### config.mk
export PLATFORM = ihp-sg13g2
export DESIGN_NAME = pipe_stall_ctrl
export DESIGN_NICKNAME = d
export VERILOG_FILES = /design/src/rtl/pipe_stall_ctrl.sv
export SDC_FILE = /design/constraint.sdc
export NUM_CORES = 1
export LEC_CHECK = 0
export BUFFER_PORTS_ARGS = -buffer_cell sg13g2_buf_4
export CORE_AREA = 18 18 81 84
export CTS_CLUSTER_SIZE = 4
export DETAILED_ROUTE_END_ITERATION = 8
export DIE_AREA = 0 0 99 102
export GPL_ROUTABILITY_DRIVEN = 1
export MAX_ROUTING_LAYER = Metal4
export RECOVER_POWER = 25
export SYNTH_ARGS = -nofsm -noshare
export SYNTH_HDL_FRONTEND = slang
export SYNTH_SLANG_ARGS = --single-unit
### constraint.sdc
create_clock -name clk_i -period 1 [get_ports clk_i]
set_clock_uncertainty 0.05 [all_clocks]
set_input_delay 0.05 -clock clk_i [delete_from_list [all_inputs] [get_ports clk_i]]
set_output_delay 0.05 -clock clk_i [all_outputs]
set_load 0.005 [all_outputs]
### src/rtl/pipe_stall_ctrl.sv
// pipe_stall_ctrl: merges memory/MDU/load-use/branch hazards into per-stage enables; PIPE_STALL_CTRL_PERF_EN adds perf counters
module pipe_stall_ctrl #(
  parameter int MEM_TIMEOUT = 64
) (
  input  logic        clk_i,
  input  logic        rst_i,
  input  logic        hazard_i,
  input  logic        branch_taken_i,
  input  logic        dmem_req_i,
  input  logic        dmem_ack_i,
  input  logic        mdu_start_i,
  input  logic        mdu_done_i,
  output logic        pc_write_o,
  output logic        ifid_write_o,
  output logic        ifid_flush_o,
  output logic        idex_write_o,
  output logic        idex_bubble_o,
  output logic        exmem_write_o,
  output logic        memwb_bubble_o,
  output logic        err_o
`ifdef PIPE_STALL_CTRL_PERF_EN
  ,
  output logic [31:0] stall_cnt_o,
  output logic [31:0] flush_cnt_o,
  output logic [31:0] mdu_cnt_o
`endif
);
  typedef enum logic [1:0] {RUN, MEM_WAIT, MDU_WAIT} state_t;
  localparam logic [9:0] TMO = 10'(MEM_TIMEOUT);
  state_t state, state_nxt;
  logic [9:0] cnt, cnt_nxt;
  logic mem_stall, mdu_stall, freeze;
  // decode: memory stall outranks MDU, which outranks load-use, which outranks branch flush
  always_comb begin
    mem_stall = state == RUN ? dmem_req_i && !dmem_ack_i : state == MEM_WAIT ? !dmem_ack_i : 1'b0;
    mdu_stall = !mdu_done_i && (state == MDU_WAIT || mdu_start_i);
    freeze = mem_stall || mdu_stall;
    pc_write_o = !rst_i && !freeze && !hazard_i;
    ifid_write_o = !rst_i && !freeze && !hazard_i;
    ifid_flush_o = !rst_i && !freeze && !hazard_i && branch_taken_i;
    idex_write_o = !rst_i && !freeze;
    exmem_write_o = !rst_i && !freeze;
    idex_bubble_o = rst_i || (!freeze && hazard_i);
    memwb_bubble_o = rst_i || freeze;
    state_nxt = mem_stall ? MEM_WAIT : mdu_stall ? MDU_WAIT : RUN;
    cnt_nxt = state != MEM_WAIT ? 10'd0 : (!dmem_ack_i && cnt != TMO) ? cnt + 10'd1 : cnt;
  end
  // state, saturating wait counter and sticky timeout flag
  always_ff @(posedge clk_i) begin
    if (rst_i) begin
      state <= RUN;
      cnt <= '0;
      err_o <= 1'b0;
    end else begin
      state <= state_nxt;
      cnt <= cnt_nxt;
      err_o <= err_o || cnt_nxt == TMO;
    end
  end
`ifdef PIPE_STALL_CTRL_PERF_EN
  // free-running event counters, wrapping at 2^32
  always_ff @(posedge clk_i) begin
    if (rst_i) begin
      stall_cnt_o <= '0;
      flush_cnt_o <= '0;
      mdu_cnt_o <= '0;
    end else begin
      stall_cnt_o <= stall_cnt_o + 32'(!pc_write_o);
      flush_cnt_o <= flush_cnt_o + 32'(ifid_flush_o);
      mdu_cnt_o <= mdu_cnt_o + 32'(state == MDU_WAIT);
    end
  end
`endif
endmodule

Word-level counts from Yosys, hierarchy flattened

Index checks and enable logic that the tools add are counted.

Bits in registers: 13
Logic and storage cells: 35
Bits of input ports: 8
Output and inout bits: 8

Equal/unequal tests: 5
Add/sub/neg operators: 1
Mux-type cells: 6
Reduce and logical (&&, ||, !) cells: 19

Operators by type and width:

| operator                                               | count |
|---|---|
| 2-to-1 mux 10 bit                                      | 2 |
| adder 10 x 1 -> 10 bit, second input constant          | 1 |
| equality test 10 x 7 -> 1 bit, second input constant   | 1 |
| inequality test 10 x 7 -> 1 bit, second input constant | 1 |
| logical AND 1 bit                                      | 7 |
| logical NOT 1 bit                                      | 5 |
| logical OR 1 bit                                       | 5 |
| 2-to-1 mux 1 bit                                       | 3 |
| equality test 2 x 1 -> 1 bit, second input constant    | 1 |
| equality test 2 bit, second input constant             | 1 |
| logical NOT 2 bit                                      | 1 |
| 2-to-1 mux 2 bit                                       | 1 |
| inequality test 2 x 1 -> 1 bit, second input constant  | 1 |
| OR reduction 2 bit                                     | 1 |

Depth between registers and ports, before layout

Gate-level depths: netlist of run 1.

Word-level depth: 8
Gate-level depth with buffers: 5
Depth with buffers taken out: 4

Least setup slack after synthesis of run 1

Ideal clock, no wire load.

Path type: reg2reg
Start point: reg cnt[3]
End point: reg err_o
Cell stages (with the launch flop): 5
Path buffers: 0
Setup time: 0.124 ns
Slack: 0.075 ns
Data required time: 0.826 ns
Arrival time: 0.751 ns
Period minus slack after synthesis: 0.925 ns
Cells stage by stage: dfrbpq_1 nand4_1 or3_1 a221oi_1 nor3_1

Cells in the longest elaborated chain, start to end: 6
Elaborated cells between the ends (all ways): 7
Those cells by class: add/sub: 1; eq/ne: 2; mux: 2; reduce/logical: 2

RTL lines:

| item                                                                           | line | source |
|---|---|---|
| start: declaration                                                             | 31   | `logic [9:0] cnt, cnt_nxt;` |
| start signal: assignment                                                       | 56   | `cnt <= cnt_nxt;` |
| parallel branches: the longest is 2 deep, another holds adder 10 x 1 -> 10 bit | --   |  |
| 2-to-1 mux 10 bit * (2 in series)                                              | 46   | `cnt_nxt = state != MEM_WAIT ? 10'd0 : (!dmem_ack_i && cnt != TMO) ? cnt + 10'd1 : cnt;` |
| equality test 10 x 7 -> 1 bit *                                                | 57   | `err_o <= err_o \|\| cnt_nxt == TMO;` |
| logical OR 1 bit *                                                             | 57   |  |
| end signal: assignment                                                         | 53   | `err_o <= 1'b0;` |
| end signal: assignment                                                         | 57   |  |
| end: declaration                                                               | 20   | `output logic err_o` |

Every way passes the cells marked *.
A chain may end at the register's enable or synchronous reset.

Final worst setup path of run 1

Start point: reg state[1]
End point: out ifid_write_o

Cells in the longest elaborated chain, start to end: 7
Elaborated cells between the ends (all ways): 11
Those cells by class: eq/ne: 2; mux: 2; reduce/logical: 7

RTL lines:

| item                                                                | line   | source |
|---|---|---|
| start: declaration                                                  | 30     | `state_t state, state_nxt;` |
| start signal: assignment                                            | 55     | `state <= state_nxt;` |
| equality test 2 x 1 -> 1 bit or equality test 2 bit (tied branches) | 35, 36 |  |
| 2-to-1 mux 1 bit or logical OR 1 bit (tied branches)                | 35, 36 |  |
| 2-to-1 mux 1 bit or logical AND 1 bit (tied branches)               | 35, 36 |  |
| logical OR 1 bit *                                                  | 37     | `freeze = mem_stall \|\| mdu_stall;` |
| logical NOT 1 bit *                                                 | 39     | `ifid_write_o = !rst_i && !freeze && !hazard_i;` |
| logical AND 1 bit * (2 in series)                                   | 39     |  |
| end: declaration                                                    | 14     | `output logic ifid_write_o,` |

Every way passes the cells marked *; elsewhere a longest branch is shown, timed or not.

==> results of run 1 <==
==> per-stage QoR <==
step | setup WS (ns) | TNS, ns | std cells | area (um^2)
floorplan | 0.0750 | 0 | 98 | 1420
global placement | 0.0113 | 0 | 120 | 1690
detailed placement | 0.00888 | 0 | 120 | 1690
CTS | -0.0456 | -0.244 | 128 | 1770
global route | -0.130 | -0.808 | 130 | 1850
finish | -0.0621 | -0.214 | 130 | 1850
==> worst reg2reg max path: stages, from the launching register on <==
cell and delay [ns]:
dfrbpq_1 0.22, nand4_1 0.13, buf_2 0.13, or3_1 0.15, a221oi_1 0.15, nor3_1 0.07
==> state kept, by name (all words and copies together), names as in the netlist <==
register and cells:
err_o 1, cnt 10, state 2
==> area by class of cell <==
type                       instances  share of cell area
timing repair buffer              31               0.194
inverter                          11              0.0344
tie                               13              0.0511
multi-input combinational         58               0.355
clock inverter                     1             0.00295
clock buffer                       3              0.0147
sequential                        13               0.349
==> kinds of logic (layout without fill, tap and decap cells) <==
family          Yosys count  count (layout)  share of synthesized area
buf+inv                  14              46                     0.0681
other cells               1              13                    0.00545
compound gates            7               7                     0.0586
flops                    13              13                      0.478
xor+xnor                  9               9                     0.0981
simple gates             42              42                      0.292
==> cells in the final DEF, fill, tap and decap left out, types with 3 or more instances in the layout <==
cell,instances
nand4_1,3
dfrbpq_2,4
nor2_1,13
nand3_1,3
tiehi,13
dfrbpq_1,9
nor4_2,4
nor3_1,3
buf_2,7
buf_4,15
inv_1,10
xnor2_1,8
buf_1,10
nand2_1,4
==> per-layer routing <==
layer / routed length, um / GRT usage / part of all wire / up-vias
Metal5: 0 / - / 0 / -
Metal4: 57 / 0 / 0.023 / 0
Metal3: 1060 / 0.0539 / 0.42 / 10
Metal2: 1390 / 0.0898 / 0.55 / 291
Metal1: - / - / - / 373
==> report_power, final <==
group	switching (uW)	internal [uW]	total [uW]
registers	2.13	702	704
logic	36.1	44.8	80.9
clock network	101	63.3	165
==> worst min-delay path by stage <==
stage	cells past startpoint	end	startpoint	slack (ns)
6_report	3	cnt[0]$_SDFF_PP0_	dmem_ack_i	0.02
5_1_grt	3	cnt[0]$_SDFF_PP0_	dmem_ack_i	0.02
4_1_cts	3	cnt[0]$_SDFF_PP0_	dmem_ack_i	0.01
3_5_place_dp	2	state[0]$_SDFF_PP0_	rst_i	0.15
3_3_place_gp	2	state[0]$_SDFF_PP0_	rst_i	0.15
2_1_floorplan	1	state[0]$_SDFF_PP0_	rst_i	0.06
==> repair_timing <==
item / in CTS / in global routing
cloned: 0 / 0
resized for setup: 2 / 12
hold buffers: 1 / 0
setup endpoints to repair: 7 / 13
hold endpoints to repair: 2 / 0
setup buffers: 3 / 2
pin swaps: 2 / 3
==> out/qor.yml, run 1 <==
status: "finished, violations left"
violations: "setup timing"
diodes: 0
timing.fmax_mhz: 942
critPathLaunch: "state[1]$_SDFF_PP0_"
crit_chain: "nor2b_1, o21ai_1, nand3_1, buf_2, nor2_2, buf_4"
cts_tree: "done"
fin_util: 0.461
synth_top_area_cell: "dfrbpq_1"
period_share: 1.06
rsz0062_at_grt: "true"
viasPerCell: 5.18
seq_area_frac_synth: 0.478
vias: 674
setup_ws_ns: -0.0621
grt_pass1_wl_um: 3950
fin_nets: 139
final.min_clock_period_ns: 1.06
slowest_stage: "dfrbpq_2"
clkSlewWorstSetupHoldPaths_ns: 0.07
clk_latency_ns: 0.17
grt_usage: 0.0484
ant_nets: 0
setup_viol: 6
start_util: 0.332
timing.hold.ws_ns: 0.0235
hold_violations: 0
critPathArrivalTime_ns: 0.96
grt_pass1_vias: 689
rows: 17
netlist_area_um2: 1330
synth_warnings: 1
grt_start_max_net_pins: 9
root_buffer: "buf_2"
multi_input_area_um2: 655
power.density_nw_per_um2: 514
r2r.worst_path.cells: 5
rrSetupSlack_ns: 0
vdd_ir_drop_max_v: 0.00612
antenna_found_initial: 0
nWellTaps: 0
drv_slew: 0
hpwl_um: 1890
synth_top_area_frac: 0.478
wl_per_cell_um: 19.3
crit_type: "flip-flop to output port"
leakagePower_uw: 0.143
synth.most_common_cell: "nor2_1"
cts_made_buffers: 3
route.detailed.drc: 0
syn_area_per_cell_um2: 15.5
synth_seq_cells: 13
cts_num_sinks: 13
crit_path_end_kind: "output port"
tightest_slew_ns: 0.197
clk_path_buf_depth: 2
synth_flop_cell: "dfrbpq_1"
dieWidth_um: 99
crit_cells: 6
critical_path.max_fanout: 3
cp.required_ns: 0.90
gp_congestion: 0.533
drive_gt1_frac: 0.285
synth_area_leaders: "dfrbpq_1 48%, xnor2_1 8.7%, nor2_1 7.6%, inv_1 4.1%, nor3_1 3.4%"
drv_fanout: 0
ys_types: 23
coreArea_um2: 4010
totalPowerFinal_uw: 950
cp_slowest_stage_delay_ns: 0.21
synth_commonest_cells: "14 x nor2_1, 13 x dfrbpq_1, 10 x inv_1"
reg2reg_to: "err_o$_SDFF_PP0_"
critPathLaunchType: "flip-flop"
ff_latch_area_um2: 644
die_y_um: 102
io_pins: 16
drt_pass1_iterations: 4
critPathCapture: "ifid_write_o"
fillers: 245
cts.htree.levels: 1
hold_path_class: "input port to flip-flop"
area_growth_syn_to_layout_pct: 38.7
drt_iter0_drc: 36
wl_um: 2510
syn_inst: 86
critPathTopFamily: "simple AND/OR/NAND/NOR gates"
grt-ovfl-total: 0
design.die.area_um2: 10100
critical_path_buf_inv_count: 2
slew_headroom: 0.921
r2r_start: "cnt[6]$_SDFF_PP0_"
maxCapViolCount: 0
port_buffers: 15
Power figures use the tool's default switching activity.
==> inputs of run 2 (changes only) <==
--- a/config.mk
+++ b/config.mk
@@ -12,6 +12,7 @@
 export DIE_AREA = 0 0 99 102
 export GPL_ROUTABILITY_DRIVEN = 1
 export MAX_ROUTING_LAYER = Metal4
+export PLACE_DENSITY_LB_ADDON = 0.3
 export RECOVER_POWER = 25
 export SYNTH_ARGS = -nofsm -noshare
 export SYNTH_HDL_FRONTEND = slang
==> out/qor.yml, run 2 (synthesis results as in run 1) <==
status: "finished, violations left"
violations: "setup timing"
cts_tree: "done"
crit_path_end_kind: "output port"
timing.fmax_mhz: 925
wl_um: 2430
drive_gt1_frac: 0.258
antenna_found_initial: 0
critPathCapture: "idex_write_o"
wl_per_cell_um: 18.4
hpwl_um: 1940
leakagePower_uw: 0.140
die_y_um: 102
start_util: 0.332
power.density_nw_per_um2: 516
grt_pass1_wl_um: 4130
reg_top3: "cnt (10), state (2), err_o (1)"
critPathLaunch: "state[1]$_SDFF_PP0_"
crit_type: "flip-flop to output port"
reg2reg_to: "err_o$_SDFF_PP0_"
r2r_start: "cnt[6]$_SDFF_PP0_"
largest_register_ff_count: 10
cts_made_buffers: 3
cp.required_ns: 0.90
cts_num_sinks: 13
fin_nets: 141
grt_pass1_vias: 721
metal4_length_um: 8
design.die.area_um2: 10100
drv_slew: 0
grt_usage: 0.0503
hold_path_class: "input port to flip-flop"
dp_slack_ns: -0.0510
drt_pass1_iterations: 4
drt_iter0_drc: 31
vdd_ir_drop_max_v: 0.00548
coreArea_um2: 4010
timing.hold.ws_ns: 0.0212
clk_latency_ns: 0.17
grt-ovfl-total: 0
final_cell_mix: "16 x buf_4, 13 x nor2_1, 13 x tiehi"
largest-register: "cnt"
placement.cell_area_um2: 1670
vias: 671
critPathLaunchType: "flip-flop"
setup_ws_ns: -0.0807
critPathArrivalTime_ns: 0.98
rsz0062_at_grt: "true"
tightest_slew_ns: 0.223
wl_metal3_um: 1050
rows: 17
route.detailed.drc: 0
io_pins: 16
r2r.worst_path.cells: 5
port_buffers: 15
gp_congestion: 0.533
holdCritStartpoint: "dmem_ack_i"
stdcell_area_um2: 1860
final.min_clock_period_ns: 1.08
clk_path_buf_depth: 2
setup_viol: 6
viasPerCell: 5.08
cts.htree.levels: 1
area_growth_syn_to_layout_pct: 39.9
dieWidth_um: 99
hold_violations: 0
critical_path.max_fanout: 4
ant_nets: 0
drv_fanout: 0
diodes: 0
rrSetupSlack_ns: 0.03
slew_headroom: 0.911
root_buffer: "buf_2"
period_share: 1.08
grt_start_max_net_pins: 9
nWellTaps: 0
maxCapViolCount: 0
final_common_cell: "buf_4"
wl_metal2_um: 1370
clkSlewWorstSetupHoldPaths_ns: 0.08
## run 2: changes by cell type in the layout (fill, tap and decap cells not counted), sizes merged
cell	before	now
buf	32	34
## run 2: critical path: stages, from the launching register on
cell and delay [ns]:
dfrbpq_2 0.21, nor2b_2 0.08, o21ai_1 0.11, nand3_1 0.11, buf_4 0.10, buf_2 0.08, inv_4 0.03, buf_4 0.08
## run 2: metal layers
| layer | track usage | vias up | part of all wire |
|---|---|---|---|
| Metal1 | - | 377 | - |
| Metal2 | 0.0959 | 290 | 0.57 |
| Metal3 | 0.0539 | 4 | 0.43 |
| Metal4 | 0 | 0 | 0.0033 |
| Metal5 | - | - | 0 |
## run 2: cell type report
type                    count  area [um^2]
fillers                   260         2150
flip-flops and latches     13          644
multi-input cells          58          633
repair buffers             33          392
tie cells                  13         94.3
inverters                  11         67.1
clock buffers               3         27.2
clock inverters             1         5.44
## run 2: report_power, final
group          switching [uW]  internal, uW
sequential               2.29           701
clock                     107          63.5
combinational            37.1          50.5
## run 2: how the worst min path moves through the flow
stage | end | slack (ns) | depth (start not counted)
CTS | cnt[0]$_SDFF_PP0_ | 0.01 | 3
global route | cnt[0]$_SDFF_PP0_ | 0.01 | 3
global placement | state[0]$_SDFF_PP0_ | 0.15 | 2
floorplan | state[0]$_SDFF_PP0_ | 0.06 | 1
finish | cnt[0]$_SDFF_PP0_ | 0.02 | 3
detailed placement | state[1]$_SDFF_PP0_ | 0.16 | 2
## run 2: through the flow
stage | util | total power (uW) | TNS, ns | std cells
after floorplan | - | 743 | 0 | 98
after global placement | 0.418 | 786 | 0 | 118
after detailed placement | 0.418 | 788 | -0.0510 | 118
after CTS | 0.448 | 963 | -0.239 | 129
after global routing | 0.465 | 998 | -1.01 | 132
final | 0.465 | 961 | -0.358 | 132
## run 2: what timing repair did
action | CTS | global route
hold buffers | 1 | 0
setup endpoints to repair | 9 | 12
gates resized for setup | 5 | 9
endpoints found under the hold margin | 2 | 0
pin swaps | 7 | 3
setup buffers | 7 | 4
==> inputs of run 3 (changes only) <==
--- a/config.mk
+++ b/config.mk
@@ -6,11 +6,12 @@
 export NUM_CORES = 1
 export LEC_CHECK = 0
 export BUFFER_PORTS_ARGS = -buffer_cell sg13g2_buf_4
-export CORE_AREA = 18 18 81 84
+export CORE_AREA = 30 30 93 96
 export CTS_CLUSTER_SIZE = 4
 export DETAILED_ROUTE_END_ITERATION = 8
-export DIE_AREA = 0 0 99 102
+export DIE_AREA = 0 0 123 126
 export GPL_ROUTABILITY_DRIVEN = 1
+export HOLD_SLACK_MARGIN = 0.1
 export MAX_ROUTING_LAYER = Metal4
 export PLACE_DENSITY_LB_ADDON = 0.3
 export RECOVER_POWER = 25
==> out/qor.yml, run 3 (synthesis results as in run 1) <==
status: "finished, violations left"
violations: "setup timing"
die_y_um: 126
final_cell_mix: "14 x buf_4, 13 x nor2_1, 13 x tiehi, 13 x buf_1, 10 x inv_1"
viasPerCell: 5.44
coreArea_um2: 4010
cp.required_ns: 0.90
route.detailed.drc: 0
stdcell_area_um2: 1920
grt_pass1_vias: 732
wl_per_cell_um: 21.9
root_buffer: "buf_2"
drive_gt1_frac: 0.281
cts_num_sinks: 13
crit_type: "flip-flop to output port"
metal4_length_um: 57
drv_slew: 0
final.min_clock_period_ns: 1.12
crit_path_end_kind: "output port"
clk_latency_ns: 0.17
setup_viol: 7
largest-register: "cnt"
drv_fanout: 0
critical_path.max_fanout: 4
area_growth_syn_to_layout_pct: 43.9
clkSlewWorstSetupHoldPaths_ns: 0.08
grt_pass1_wl_um: 4330
drt_pass1_iterations: 4
clk_path_buf_depth: 2
critPathLaunch: "state[1]$_SDFF_PP0_"
timing.fmax_mhz: 894
top_layer: "Metal4"
slew_headroom: 0.930
period_share: 1.12
leakagePower_uw: 0.141
final_common_cell: "buf_4"
hpwl_um: 2130
grt_start_max_net_pins: 9
vdd_ir_drop_max_v: 0.00201
nWellTaps: 0
power.density_nw_per_um2: 508
wl_um: 2960
cts.htree.levels: 1
cts_tree: "done"
wl_metal3_um: 1330
start_util: 0.332
setup_ws_ns: -0.119
placement.cell_area_um2: 1680
io_pins: 16
rows: 17
wl_metal2_um: 1580
drt_iter0_drc: 17
ant_nets: 0
design.die.area_um2: 15500
dieWidth_um: 123
gp_congestion: 0.683
reg_top3: "cnt (10), state (2), err_o (1)"
tightest_slew_ns: 0.175
cts_made_buffers: 3
diodes: 0
vias: 735
largest_register_ff_count: 10
port_buffers: 15
antenna_found_initial: 0
r2r_start: "cnt[4]$_SDFF_PP0_"
critPathLaunchType: "flip-flop"
maxCapViolCount: 0
rsz0062_at_grt: "true"
grt-ovfl-total: 0
dp_slack_ns: -0.0190
hold_path_class: "input port to flip-flop"
fin_nets: 144
critPathArrivalTime_ns: 1.02
holdCritStartpoint: "dmem_ack_i"
grt_usage: 0.0344
hold_violations: 0
run 3: cell count changes in the layout (fill, tap and decap cells not counted), sizes merged:
cell / before / now
buf: 34 / 36
dlygate4sd3: 1 / 2
run 3: per-stage QoR:
stage	setup TNS, ns	power, uW	utilization	hold WS [ns]	instances
floorplan	0	743	-	0.0559	98
global placement	0	787	0.419	0.154	119
detailed placement	-0.0270	788	0.419	0.153	119
CTS	-0.255	971	0.460	0.107	131
global route	-1.44	1000	0.478	0.137	135
finish	-0.617	974	0.478	0.136	135
run 3: cell type report:
type	instances	area [um^2]
Fill cell	243	2090
Timing Repair Buffer	36	428
Sequential cell	13	646
Clock inverter	1	5.44
Tie cell	13	94.3
Multi-Input combinational cell	58	651
Inverter	11	63.5
Clock buffer	3	27.2
run 3: path summary, 6_finish.rpt:
| path | slack (ns) | cells past startpoint | endpoint |
|---|---|---|---|
| worst min-delay path | 0.14 | 4 | err_o$_SDFF_PP0_ |
| worst max-delay path | -0.12 | 7 | exmem_write_o |
| worst max register to register | 0.02 | 6 | cnt[6]$_SDFF_PP0_ |
| worst min register to register | 0.30 | 2 | err_o$_SDFF_PP0_ |
run 3: metal layers:
layer,global-route usage,up-vias
Metal3,0.0412,10
Metal2,0.0598,343
Metal1,-,382
Metal5,-,-
Metal4,0,0
run 3: what timing repair did:
item / 4_1_cts / 5_1_grt
endpoints found under the setup margin: 7 / 15
setup buffers: 7 / 4
gates resized for setup: 7 / 10
pin swaps: 4 / 4
endpoints found under the hold margin: 5 / 0
cloned: 0 / 0
hold buffers: 2 / 0
run 3: critical path, stage by stage, from the launching register on:
cell	delay, ns
dfrbpq_2	0.21
nor2b_1	0.07
o21ai_1	0.14
nand3_1	0.12
buf_4	0.11
buf_1	0.07
inv_2	0.05
buf_8	0.07
run 3: where the power goes:
| part | switching, uW | internal, uW |
|---|---|---|
| clock | 111 | 63.6 |
| sequential | 1.77 | 701 |
| combinational | 41.2 | 55.7 |
